`config.mk`:
```
export PLATFORM = ihp-sg13g2
export DESIGN_NAME = c906_sysctl_gen
export DESIGN_NICKNAME = d
export VERILOG_FILES = /design/src/rtl/c906_sysctl_gen.sv
export SDC_FILE = /design/constraint.sdc
export NUM_CORES = 1
export LEC_CHECK = 0
export ABC_AREA = 1
export BUFFER_PORTS_ARGS = -buffer_cell sg13g2_buf_2
export CAP_MARGIN = 20
export CORE_MARGIN = 25
export CORE_UTILIZATION = 26
export CTS_CLUSTER_DIAMETER = 200
export DETAILED_ROUTE_END_ITERATION = 16
export GPL_ROUTABILITY_DRIVEN = 0
export SLEW_MARGIN = 40
export SYNTH_ARGS = -nofsm -noshare
export SYNTH_HDL_FRONTEND = slang
export SYNTH_SLANG_ARGS = --single-unit
```
`constraint.sdc`:
```
create_clock -name pll_core_cpuclk -period 4.55 [get_ports pll_core_cpuclk]
set_input_delay 0.2275 -clock pll_core_cpuclk [delete_from_list [all_inputs] [get_ports pll_core_cpuclk]]
set_output_delay 0.2275 -clock pll_core_cpuclk [all_outputs]
set_load 0.01 [all_outputs]
```
`src/rtl/c906_sysctl_gen.sv`:
```
// c906_sysctl_gen: system-control generator beside the C906 core wrapper.
// Produces the prescaled pad_cpu_sys_cnt time base, a divided sys_apb_clk
// with an aligned enable pulse, and conditioned PLIC interrupt inputs.
module c906_sysctl_gen #(
  parameter int unsigned CNT_W       = 64,
  parameter int unsigned PRESCALE_W  = 8,
  parameter int unsigned APB_DIV     = 2,
  parameter int unsigned INT_NUM     = 40,
  parameter int unsigned INT_OUT     = 240,
  parameter int unsigned SYNC_STAGES = 2
) (
  input  logic                   pll_core_cpuclk,
  input  logic                   pad_cpu_rst_b,
  input  logic [PRESCALE_W-1:0]  cnt_prescale,
  input  logic                   cnt_halt,
  input  logic                   cnt_load,
  input  logic [CNT_W-1:0]       cnt_load_val,
  output logic [CNT_W-1:0]       pad_cpu_sys_cnt,
  output logic                   sys_apb_clk,
  output logic                   apb_clk_en,
  input  logic [INT_NUM-1:0]     xx_intc_int,
  input  logic [INT_NUM-1:0]     int_edge_mode,
  input  logic [INT_NUM-1:0]     int_clr,
  output logic [INT_OUT-1:0]     pad_plic_int_vld,
  output logic [INT_OUT-1:0]     pad_plic_int_cfg
);

  localparam int unsigned DIV_W = (APB_DIV > 2) ? $clog2(APB_DIV) : 1;
  localparam logic [DIV_W-1:0] DIV_LAST = DIV_W'(APB_DIV - 1);
  localparam logic [DIV_W-1:0] DIV_HIGH = DIV_W'(APB_DIV / 2);

  // ---------------------------------------------------------------------
  // Prescaler and system counter
  // ---------------------------------------------------------------------
  logic [CNT_W-1:0]      r_cnt;
  logic [PRESCALE_W-1:0] r_psc;
  logic                  w_tick;

  // ">=" rather than "==" so a prescale value lowered below the current
  // count still produces a tick on the next cycle instead of wrapping.
  assign w_tick = (r_psc >= cnt_prescale);

  // Load beats halt, halt freezes both prescaler and counter.
  always_ff @(posedge pll_core_cpuclk or negedge pad_cpu_rst_b) begin
    if (!pad_cpu_rst_b) begin
      r_cnt <= '0;
      r_psc <= '0;
    end else if (cnt_load) begin
      r_cnt <= cnt_load_val;
      r_psc <= '0;
    end else if (!cnt_halt) begin
      if (w_tick) begin
        r_psc <= '0;
        r_cnt <= r_cnt + CNT_W'(1);
      end else begin
        r_psc <= r_psc + PRESCALE_W'(1);
      end
    end
  end

  assign pad_cpu_sys_cnt = r_cnt;

  // ---------------------------------------------------------------------
  // APB clock divider
  // ---------------------------------------------------------------------
  logic [DIV_W-1:0] r_div;
  logic             r_apb_clk;
  logic             r_apb_en;

  // Free-running phase counter; clock high for the first APB_DIV/2 phases.
  always_ff @(posedge pll_core_cpuclk or negedge pad_cpu_rst_b) begin
    if (!pad_cpu_rst_b) begin
      r_div     <= '0;
      r_apb_clk <= 1'b0;
      r_apb_en  <= 1'b0;
    end else begin
      r_div     <= (r_div == DIV_LAST) ? '0 : r_div + DIV_W'(1);
      r_apb_clk <= (r_div < DIV_HIGH);
      r_apb_en  <= (r_div == '0);
    end
  end

  assign sys_apb_clk = r_apb_clk;
  assign apb_clk_en  = r_apb_en;

  // ---------------------------------------------------------------------
  // Interrupt conditioning
  // ---------------------------------------------------------------------
  logic [SYNC_STAGES-1:0][INT_NUM-1:0] r_sync;
  logic [INT_NUM-1:0]                  r_prev;
  logic [INT_NUM-1:0]                  r_pend;
  logic [INT_NUM-1:0]                  w_s;
  logic [INT_NUM-1:0]                  w_rise;
  logic [INT_NUM-1:0]                  w_pend_nxt;

  assign w_s    = r_sync[SYNC_STAGES-1];
  assign w_rise = w_s & ~r_prev;

  // Edge channels: set beats clear, else hold. Level channels follow w_s,
  // which also discards any sticky state on an edge->level switch.
  always_comb begin
    w_pend_nxt = (int_edge_mode & (w_rise | (r_pend & ~int_clr)))
               | (~int_edge_mode & w_s);
  end

  // Synchroniser chain, previous-sample register and pending bits.
  always_ff @(posedge pll_core_cpuclk or negedge pad_cpu_rst_b) begin
    if (!pad_cpu_rst_b) begin
      r_sync <= '0;
      r_prev <= '0;
      r_pend <= '0;
    end else begin
      r_sync <= {r_sync[SYNC_STAGES-2:0], xx_intc_int};
      r_prev <= w_s;
      r_pend <= w_pend_nxt;
    end
  end

  assign pad_plic_int_vld = INT_OUT'(r_pend);
  assign pad_plic_int_cfg = '0;

endmodule

```
Word-level counts from Yosys, hierarchy flattened. Index checks and enable logic that the tools add are counted.

Register bits: 235. Logic and storage cells: 34.

Add/sub/neg operators: 3. Magnitude comparators: 2. Eq/ne operators: 1. Muxes and demuxes: 7. Bitwise gates (word level): 10. Reduce and logical (&&, ||, !) cells: 2.

Operator list (number): 64-bit 2-to-1 mux (3); 40-bit AND (4); 40-bit inverter (3); 40-bit OR (2); 64-bit by 1-bit adder with 64-bit output, second input constant (1); 8-bit 2-to-1 mux (3); 8-bit by 1-bit adder with 8-bit output, second input constant (1); 8-bit >= comparator (1); 2-bit by 1-bit != test with 1-bit output, second input constant (1); 2-bit AND reduction (1); 2-bit nonzero test (1); 1-bit adder, second input constant (1); 1-bit less-than comparator, second input constant (1); 1-bit 2-to-1 mux (1); 1-bit inverter (1).

Logic depth before layout (Yosys ltp). Gate-level depths: netlist of the first run.

Depth in word-level cells: 5. Mapped depth: 20.

Worst setup path before layout of the first run. No wires, ideal clock.

Path kind: register -> register. Start: register r_cnt[0], in the netlist pad_cpu_sys_cnt[0]. End: register r_cnt[60], in the netlist pad_cpu_sys_cnt[60]. Arrival: 2.492 ns. Required time: 4.431 ns. Slack: 1.940 ns. Cell stages (with the launch flop): 21. Path buffers: 1. Clock period less this slack: 2.610 ns. Path through: dfrbpq_1 > nand2_2 > nor3_2 > nand4_1 > nor3_2 > nand4_1 > nor3_2 > nand4_1 > nor3_2 > nand4_1 > nor3_2 > nand3_1 > nor3_2 > nand3_1 > buf_4 > nor3_2 > nand2_1 > nand2_1 > nand3_1 > nand2_1 > nand2_2.

Word-level cells in the longest chain between the ends: 4.

Ends and longest elaborated chain: from (decl) (RTL line 35) `logic [CNT_W-1:0] r_cnt;`; from (signal assigned) (RTL line 49) `r_cnt <= cnt_load_val;`; from (signal assigned) (RTL line 54) `r_cnt <= r_cnt + CNT_W'(1);`; 64-bit by 1-bit adder with 64-bit output (RTL line 54); 64-bit 2-to-1 mux (RTL line 52) `if (w_tick) begin`; 64-bit 2-to-1 mux (RTL line 51) `end else if (!cnt_halt) begin`; 64-bit 2-to-1 mux (RTL line 48) `end else if (cnt_load) begin`.

No other way between the ends. The select of a mux whose other input is x is not followed. A chain may end at the register's enable or synchronous reset.

Worst setup path after layout of the first run.
Start: register r_cnt[1], in the netlist pad_cpu_sys_cnt[1]. End: register r_cnt[58], in the netlist pad_cpu_sys_cnt[58].

The elaborated chain is that of the path after synthesis.

==> impl_metrics.yaml, run 1 <==
timing:
  fin_setup_tns_ns: 0
  fmax_mhz: 296
  fin_crit_sh_pct: 74.3
  final.setup_skew_ns: 0.00576
  worst_pin_slew_ns: 0.315
  finalSetupViolCount: 0
  fin_crit_ns: 3.38
  slew_viol_final: 0
  rsz0062_at_grt: "no"
  max_slew_margin_pct: 87.5
  hold_viol: 0
  drv_fanout: 0
final_layout:
  syn2layout_area_growth_pct: 25.4
  final_nets: 2020
  layout.cells.non_filler: 1826
  n_antenna_cell: 0
  postLayoutCoreUtil_pct: 33.0
  layout-drive-gt1-share_pct: 19.6
setup_path:
  crit_family: "simple AND/OR/NAND/NOR gates"
  end_kind: "flip-flop"
  max_stage_delay_ns: 0.33
  start_kind: "flip-flop"
  critPathRequiredTime_ns: 4.69
  critical_path.slowest_cell: "nand3_1"
  critPathMostFrequentCell: "nor3_2"
  worst-path-max-fanout: 5
  crit_chain: "nand2_2, nor3_2, nand4_1, nor3_2, nand4_1, nor3_2, nand4_1, nor3_2, nand4_1, nor3_2, nand3_1, nor3_2, nand3_1, nor2_2, nand2b_1, nand2_1, nand3_1, nand3_1, nand2_1"
  worstSetupPathType: "flip-flop to flip-flop"
  crit_arrival_ns: 3.52
  path_buf_inv: 0
job:
  cap_viol_max_count: 0
clock_tree:
  root_buffer: "buf_16"
  cts_num_sinks: 233
  cts_tree: "done"
  cts_buffers: 39
  htree_levels: 3
  path_clk_slew_ns: 0.02
  clock_path_buffers: 3
  insertion_delay_ns: 0.26
die:
  rows: 74
  initial_core_util_pct: 26.3
  dieArea_um2: 111000
  die_y_um: 333
  die_x_um: 333
  core_um2: 78900
  taps: 0
  io_pins: 742
detailed_routing:
  vias_per_cell: 4.88
  drt_iter0_drc: 616
  vias: 8905
  wl_per_cell_um: 34.7
  ant_nets: 0
  firstDrtPassIters: 5
  post-route-drc-count: 0
  routed_wl_um: 63400
yosys:
  synth_ff_type: "dfrbpq_1"
  synth_area_leader_cell: "dfrbpq_1"
  synth_top_area_share_pct: 54.9
  synthCells: 1417
  ys_seq_area_share_pct: 54.9
  synth_cell_type_count: 24
  ys_ff_latch: 233
  synth_most_common_cell: "buf_1"
  ys_top_cells_by_area: "dfrbpq_1, buf_1, nand2_1"
  yosys_warnings: 1
  syn-cell-area_um2: 20800
  syn_avg_cell_area_um2: 14.7
  yosys-top-cells-count: "buf_1, nand2_1, dfrbpq_1"
grt:
  grt_max_degree: 9
  grt_pass1_vias: 9259
  grt_use_total_pct: 7.13
  grt_pass1_wl_um: 85500
  grt_overflow: 0
  antenna_found_initial: 0
hold_path:
  hp-class: "input pin to flip-flop"
place:
  hpwlAfterDp_um: 54600
  port_buffers: 301
  post-place-cells: 1764
status:
  status: "finished, final reports clean"
pwr:
  ir_drop_mv: 3.06
  p_leak_uw: 3.44
  pwr_density_cell_nw_per_um2: 215
[logic make-up (layout without fill, tap and decap cells)]
kind of cell              Yosys count  after routing  synth area share [%]
AOI/OAI and AO/OA                 200            200                  9.02
and+or+nand+nor                   385            385                  14.9
muxes                               1              1                0.0873
DFF                               233            233                  54.9
xor gates and xnor gates           29             29                  2.02
buffers and inverters             568            538                  19.0
other                               1            440                0.0349
[final timing paths]
path                                                     start                              end  slack, ns  depth (start not counted)
worst max register to register  pad_cpu_sys_cnt[1]$_DFFE_PN0P_  pad_cpu_sys_cnt[58]$_DFFE_PN0P_       1.17                         19
worst min register to register            r_sync[16]$_DFF_PN0_                w_s[16]$_DFF_PN0_       0.19                          0
worst min-delay path                           xx_intc_int[16]             r_sync[16]$_DFF_PN0_       0.05                          1
min in group asynchronous                        pad_cpu_rst_b  pad_cpu_sys_cnt[15]$_DFFE_PN0P_       0.24                          1
worst max-delay path            pad_cpu_sys_cnt[1]$_DFFE_PN0P_  pad_cpu_sys_cnt[58]$_DFFE_PN0P_       1.17                         19
max in group asynchronous                        pad_cpu_rst_b             r_pend[19]$_DFF_PN0_       3.22                          6
[sequential cells by signal (all words and copies together), names as in the netlist]
signal	flops
r_psc	8
r_sync	40
r_prev	40
r_pend	40
w_s	40
pad_cpu_sys_cnt	64
sys_apb_clk	1
[cells in the final DEF, fill, tap and decap left out, drive strengths merged]
cell         instances
a21o                 9
a21oi               57
a22oi               16
buf                420
dfrbpq             233
dlygate4sd3         19
inv                 99
mux2                 1
nand2              238
nand2b              14
nand3               38
nand3b               4
nand4                7
nor2                49
nor2b                1
nor3                31
nor4                 3
o21ai              118
tielo              440
xnor2               29
[metrics by stage]
| stage | power [uW] | setup slack [ns] | area [um2] | hold WS (ns) |
|---|---|---|---|---|
| global route | 5790 | 0.714 | 26100 | 0.00104 |
| floorplan | 3360 | 1.94 | 24000 | 0.184 |
| CTS | 5600 | 1.14 | 25900 | 0.000155 |
| detailed placement | 3590 | 1.16 | 23800 | 0.184 |
| finish | 5610 | 1.17 | 26100 | 0.0538 |
| global placement | 3580 | 1.40 | 23800 | 0.184 |
[area by class of cell]
cell class / instances / area [um2]
inverters: 98 / 533
fillers: 5153 / 52900
tie cells: 440 / 3190
clock inverters: 1 / 5.44
multi-input cells: 615 / 5410
clock buffers: 42 / 1910
flip-flops and latches: 233 / 11400
repair buffers: 397 / 3600
[power by group]
group / switching (uW) / total (uW) / internal (uW)
registers: 88.3 / 3010 / 2930
clock network: 652 / 2000 / 1340
logic: 388 / 594 / 206
[layer usage]
layer   wire [um]  part of all wire (%)  vias up  global-route usage [%]
Metal5         10                 0.016        -                       0
Metal4       1270                   2.0        5                   0.190
Metal3      25300                    40      181                    10.4
Metal2      36800                    58     4076                    18.8
Metal1          -                     -     4643                       -
[what timing repair did]
action,4_1_cts,5_1_grt
endpoints found under the hold margin,8,11
hold buffers,8,11
setup buffers,0,0
gates resized for setup,0,0
Note: power is estimated with default switching activity, not from simulation.
==> inputs of run 2 (changes only) <==
clock period = 2.7 ns   (was 4.55 ns; I/O delays follow)
==> run 2 against run 1 <==
Compared with the run above:
- the flow now finishes with violations (negative setup slack)
- register-to-register slack got worse by 1.2 ns
- count of clock-buffer cells in the layout did not move
- final cell count rose by 6.5%
- largest power group unchanged
- highest routed layer is now Metal4
- clock power rose by 69%
- critical path depth rose by 5
- critical path type unchanged
==> impl_metrics.yaml, run 2 (same netlist as run 1, synthesis figures left out) <==
status:
  status: "complete, but fails checks"
  violations: "negative setup slack"
clock_tree:
  path_clk_slew_ns: 0.03
  cts_buffers: 39
  insertion_delay_ns: 0.27
  cts_tree: "done"
  htree_levels: 3
  clock_path_buffers: 3
  root_buffer: "buf_16"
  cts_num_sinks: 233
setup_path:
  critPathRequiredTime_ns: 2.85
  worstSetupPathType: "flip-flop to flip-flop"
  crit_arrival_ns: 2.91
  worst-path-max-fanout: 5
  start_kind: "flip-flop"
  end_kind: "flip-flop"
  r2r_cells: 24
grt:
  grt_pass1_wl_um: 90400
  antenna_found_initial: 0
  grt_pass1_vias: 9618
  grt_max_degree: 9
  grt_use_total_pct: 7.48
  grt_overflow: 0
detailed_routing:
  post-route-drc-count: 0
  vias_per_cell: 4.89
  wl_per_cell_um: 34.3
  routed_wl_um: 66700
  drt_iter0_drc: 604
  vias: 9502
  ant_nets: 0
  firstDrtPassIters: 4
pwr:
  ir_drop_mv: 3.62
  pwr-share-comb_pct: 11.5
  switchingPower_uw: 1930
  p_int_uw: 7610
  pwr-share-clk_pct: 35.3
  pwr_density_cell_nw_per_um2: 344
  p_leak_uw: 3.39
  seqPwrFrac_pct: 53.2
  swShare_pct: 20.3
die:
  core_um2: 78900
  die_y_um: 333
  initial_core_util_pct: 26.3
  dieArea_um2: 111000
  rows: 74
  taps: 0
  io_pins: 742
  die_x_um: 333
final_layout:
  final_cell_mix: "tielo, buf_2, dfrbpq_1, nand2_1, o21ai_1"
  fin_area_um2: 27700
  final_nets: 2139
  largest_reg_flops: 64
  layout_commonest_cell: "tielo"
  n_antenna_cell: 0
  syn2layout_area_growth_pct: 33.3
  layout-drive-gt1-share_pct: 20.1
job:
  cap_viol_max_count: 0
place:
  place_area_um2: 24000
  hpwlAfterDp_um: 55200
  port_buffers: 301
  dpl_worst_slack_ns: -0.150
timing:
  final.setup_skew_ns: 0.00921
  slew_viol_final: 0
  drv_fanout: 0
  holdWs_ns: 0.0486
  max_slew_margin_pct: 88.2
  fin_crit_sh_pct: 103
  fmax_mhz: 361
  fin_crit_ns: 2.77
  worst_pin_slew_ns: 0.296
  rsz0062_at_grt: "yes"
  layout_setup_ws_ns: -0.0687
  hold_viol: 0
  finalSetupViolCount: 10
hold_path:
  hold-path-cell-count: 3
  hp-class: "input pin to flip-flop"
==> run 2: cell types whose count changed in the layout (fill, tap and decap cells not counted), sizes merged <==
cell         delta
buf            +46
dlygate4sd3    +73
==> run 2: power groups by stage <==
stage | logic [uW] | clock network, uW | registers, uW
final | 1100 | 3370 | 5080
after global routing | 1220 | 3550 | 5110
after global placement | 938 | 0 | 5100
after floorplan | 547 | 0 | 5110
after CTS | 1050 | 3410 | 5080
after detailed placement | 949 | 0 | 5110
==> run 2: worst paths after layout <==
path / slack (ns) / from / endpoint
worst max-delay path: -0.07 / pad_cpu_sys_cnt[2]$_DFFE_PN0P_ / pad_cpu_sys_cnt[56]$_DFFE_PN0P_
worst min-delay path: 0.05 / int_edge_mode[25] / r_pend[25]$_DFF_PN0_
worst max register to register: -0.07 / pad_cpu_sys_cnt[2]$_DFFE_PN0P_ / pad_cpu_sys_cnt[56]$_DFFE_PN0P_
worst min register to register: 0.19 / r_sync[37]$_DFF_PN0_ / w_s[37]$_DFF_PN0_
max in group asynchronous: 1.76 / pad_cpu_rst_b / pad_cpu_sys_cnt[43]$_DFFE_PN0P_
min in group asynchronous: 0.14 / pad_cpu_rst_b / pad_cpu_sys_cnt[48]$_DFFE_PN0P_
==> run 2: metrics by stage <==
| step | total power, uW | setup TNS [ns] | utilization [%] | instances |
|---|---|---|---|---|
| 3_5_place_dp | 6060 | -0.759 | 30.4 | 1782 |
| 5_1_grt | 9880 | -5.29 | 35.1 | 1945 |
| 6_report | 9550 | -0.289 | 35.1 | 1945 |
| 4_1_cts | 9540 | -0.0151 | 34.9 | 1934 |
| 3_3_place_gp | 6040 | 0 | 30.4 | 1782 |
| 2_1_floorplan | 5660 | 0 | - | 1856 |
==> run 2: layer usage <==
metal / vias to the layer above / track usage, % / wire (um)
Metal4: 0 / 0.190 / 1570
Metal3: 209 / 10.5 / 25900
Metal5: - / 0 / 0
Metal1: 4885 / - / -
Metal2: 4408 / 20.3 / 39200
==> run 2: what timing repair did <==
item                       CTS  global route
hold buffers                91             1
pin swaps                    3            19
hold endpoints to repair    80             1
setup buffers               18            18
setup endpoints to repair   19            27
gates cloned                 0             0
resized for setup            7            24
==> run 2: cell type report <==
type | instances | area, um2
clock inverter | 1 | 5.44
timing repair buffer | 516 | 5190
fill | 4954 | 51200
inverter | 98 | 537
tie | 440 | 3190
sequential | 233 | 11400
clock buffer | 42 | 1910
multi-input combinational | 615 | 5480
==> run 2: critical path: stages (launching register included) <==
cell,delay (ns)
dfrbpq_2,0.19
inv_2,0.05
nor3_2,0.11
nand4_1,0.10
buf_2,0.11
nor3_2,0.08
nand4_1,0.10
buf_2,0.11
nor3_2,0.08
nand4_1,0.13
buf_2,0.13
nor3_2,0.14
buf_2,0.12
nand4_1,0.13
nor3_2,0.18
nand3_1,0.15
nor3_2,0.12
nand3_1,0.08
buf_2,0.13
nor3_2,0.13
buf_1,0.10
nand2_1,0.05
nand3_1,0.04
nand3_1,0.07
nand2_1,0.04
==> inputs of run 3 (changes only) <==
CORE_MARGIN = not set   (was 25)
==> run 3 against run 2 <==
Compared with the run above:
- the run now ends clean
- hold slack better by 0.0098 ns
- non-clock buffer count is 44 higher
- sequential cell count stayed put
- die area is 8.8% lower
- sequential share of layout area is 0.78 points lower
- critical path type unchanged
- highest routed layer is now Metal5
==> impl_metrics.yaml, run 3 (same netlist as run 1, synthesis figures left out) <==
timing:
  layout_setup_ws_ns: 0.00396
  fin_crit_sh_pct: 99.9
  hold_viol: 0
  rsz0062_at_grt: "yes"
  fmax_mhz: 371
  final.setup_skew_ns: 0.0106
  fin_crit_ns: 2.70
  holdWs_ns: 0.0584
  worst_pin_slew_ns: 0.282
  finalSetupViolCount: 0
  drv_fanout: 0
  max_slew_margin_pct: 88.8
  slew_viol_final: 0
grt:
  grt_max_degree: 9
  grt_use_total_pct: 7.48
  grt_overflow: 0
  antenna_found_initial: 2
  grt_pass1_wl_um: 84600
  grt_pass1_vias: 9794
pwr:
  p_leak_uw: 3.36
  ir_drop_mv: 9.42
  pwr_density_cell_nw_per_um2: 339
final_layout:
  fillerInstances: 4927
  final_cell_mix: "tielo, buf_2, dfrbpq_1, nand2_1, buf_1"
  layout_commonest_cell: "tielo"
  n_antenna_cell: 0
  layout-drive-gt1-share_pct: 20.0
  final_nets: 2183
  syn2layout_area_growth_pct: 36.0
  largest_reg_flops: 64
die:
  taps: 0
  io_pins: 742
  dieArea_um2: 101000
  rows: 74
  die_y_um: 318
  die_x_um: 318
  initial_core_util_pct: 26.3
  core_um2: 78900
job:
  cap_viol_max_count: 0
place:
  dpl_worst_slack_ns: -0.133
  port_buffers: 301
  hpwlAfterDp_um: 48800
detailed_routing:
  ant_nets: 0
  wl_per_cell_um: 31.3
  post-route-drc-count: 0
  routed_wl_um: 62200
  vias: 9667
  vias_per_cell: 4.86
  drt_iter0_drc: 534
  firstDrtPassIters: 5
clock_tree:
  root_buffer: "buf_16"
  insertion_delay_ns: 0.27
  cts_tree: "done"
  cts_buffers: 39
  htree_levels: 3
  path_clk_slew_ns: 0.03
  clock_path_buffers: 3
  cts_num_sinks: 233
setup_path:
  crit_arrival_ns: 2.84
  start_kind: "flip-flop"
  worstSetupPathType: "flip-flop to flip-flop"
  end_kind: "flip-flop"
  critPathRequiredTime_ns: 2.84
  worst-path-max-fanout: 4
hold_path:
  hp-class: "input pin to flip-flop"
status:
  status: "finished, final reports clean"
[run 3: cell count changes in the layout (fill, tap and decap cells not counted), moves of 2 or more]
cell           before  now
buf_1             109  131
dfrbpq_1          231  229
nand2_2            11   13
nand2_1           227  225
dlygate4sd3_1      92  114
dfrbpq_2            2    4
[run 3: metrics by stage]
| stage | cell area (um2) | total power, uW | TNS (ns) | util [%] | instances |
|---|---|---|---|---|---|
| 3_3_place_gp | 24000 | 6030 | 0 | 30.4 | 1780 |
| 3_5_place_dp | 24000 | 6040 | -1.58 | 30.4 | 1780 |
| 4_1_cts | 27800 | 9540 | -0.0178 | 35.2 | 1966 |
| 2_1_floorplan | 24000 | 5660 | 0 | - | 1856 |
| 6_report | 28300 | 9590 | 0 | 35.8 | 1989 |
| 5_1_grt | 28300 | 9900 | -4.06 | 35.8 | 1989 |
[run 3: metal layers]
metal   wire length [um]  track usage, %  vias up  part of all wire [%]
Metal5                28               0        -                 0.045
Metal4              1690           0.109        4                   2.7
Metal3             24900            11.0      222                    40
Metal2             35600            19.7     4465                    57
Metal1                 -               -     4976                     -
[run 3: final timing paths]
path	slack, ns	from	to	cells past startpoint
min in group asynchronous	0.26	pad_cpu_rst_b	pad_cpu_sys_cnt[53]$_DFFE_PN0P_	2
max in group asynchronous	1.73	pad_cpu_rst_b	r_pend[32]$_DFF_PN0_	5
worst max register to register	0.004	pad_cpu_sys_cnt[1]$_DFFE_PN0P_	pad_cpu_sys_cnt[54]$_DFFE_PN0P_	20
worst min-delay path	0.06	int_edge_mode[15]	r_pend[15]$_DFF_PN0_	3
worst max-delay path	0.004	pad_cpu_sys_cnt[1]$_DFFE_PN0P_	pad_cpu_sys_cnt[54]$_DFFE_PN0P_	20
worst min register to register	0.18	r_sync[6]$_DFF_PN0_	w_s[6]$_DFF_PN0_	0
[run 3: power by group]
group          internal, uW  switching, uW
combinational           452            679
clock                  2260           1110
sequential             4930            152
total                  7650           1940
[run 3: what timing repair did]
action                                  4_1_cts  5_1_grt
endpoints found under the hold margin        77       22
pin swaps                                     3        9
setup buffers                                53       16
resized for setup                             9       26
endpoints found under the setup margin       19       31
hold buffers                                 90       24
[run 3: worst max-delay path, cell delays in order, from the launching register on]
cell and delay [ns]:
dfrbpq_2 0.18, nand2_2 0.07, nor3_2 0.09, nand4_1 0.10, buf_2 0.11, nor3_2 0.10, nand4_1 0.20, nor3_2 0.12
nand4_1 0.12, buf_2 0.12, nor3_2 0.12, nand4_1 0.17, nor3_2 0.15, nand3_1 0.14, nor3_2 0.12, buf_2 0.12
nand4_1 0.18, o21ai_1 0.14, nand3_1 0.09, nand2b_1 0.06, o21ai_1 0.05
[run 3: cell type report]
class / instances / area, um2 / area share (%)
sequential: 233 / 11400 / 40.4
inverter: 98 / 541 / 1.91
multi-input combinational: 615 / 5500 / 19.5
tie: 440 / 3190 / 11.3
clock buffer: 42 / 1910 / 6.74
clock inverter: 1 / 5.44 / 0.0193
timing repair buffer: 560 / 5700 / 20.2
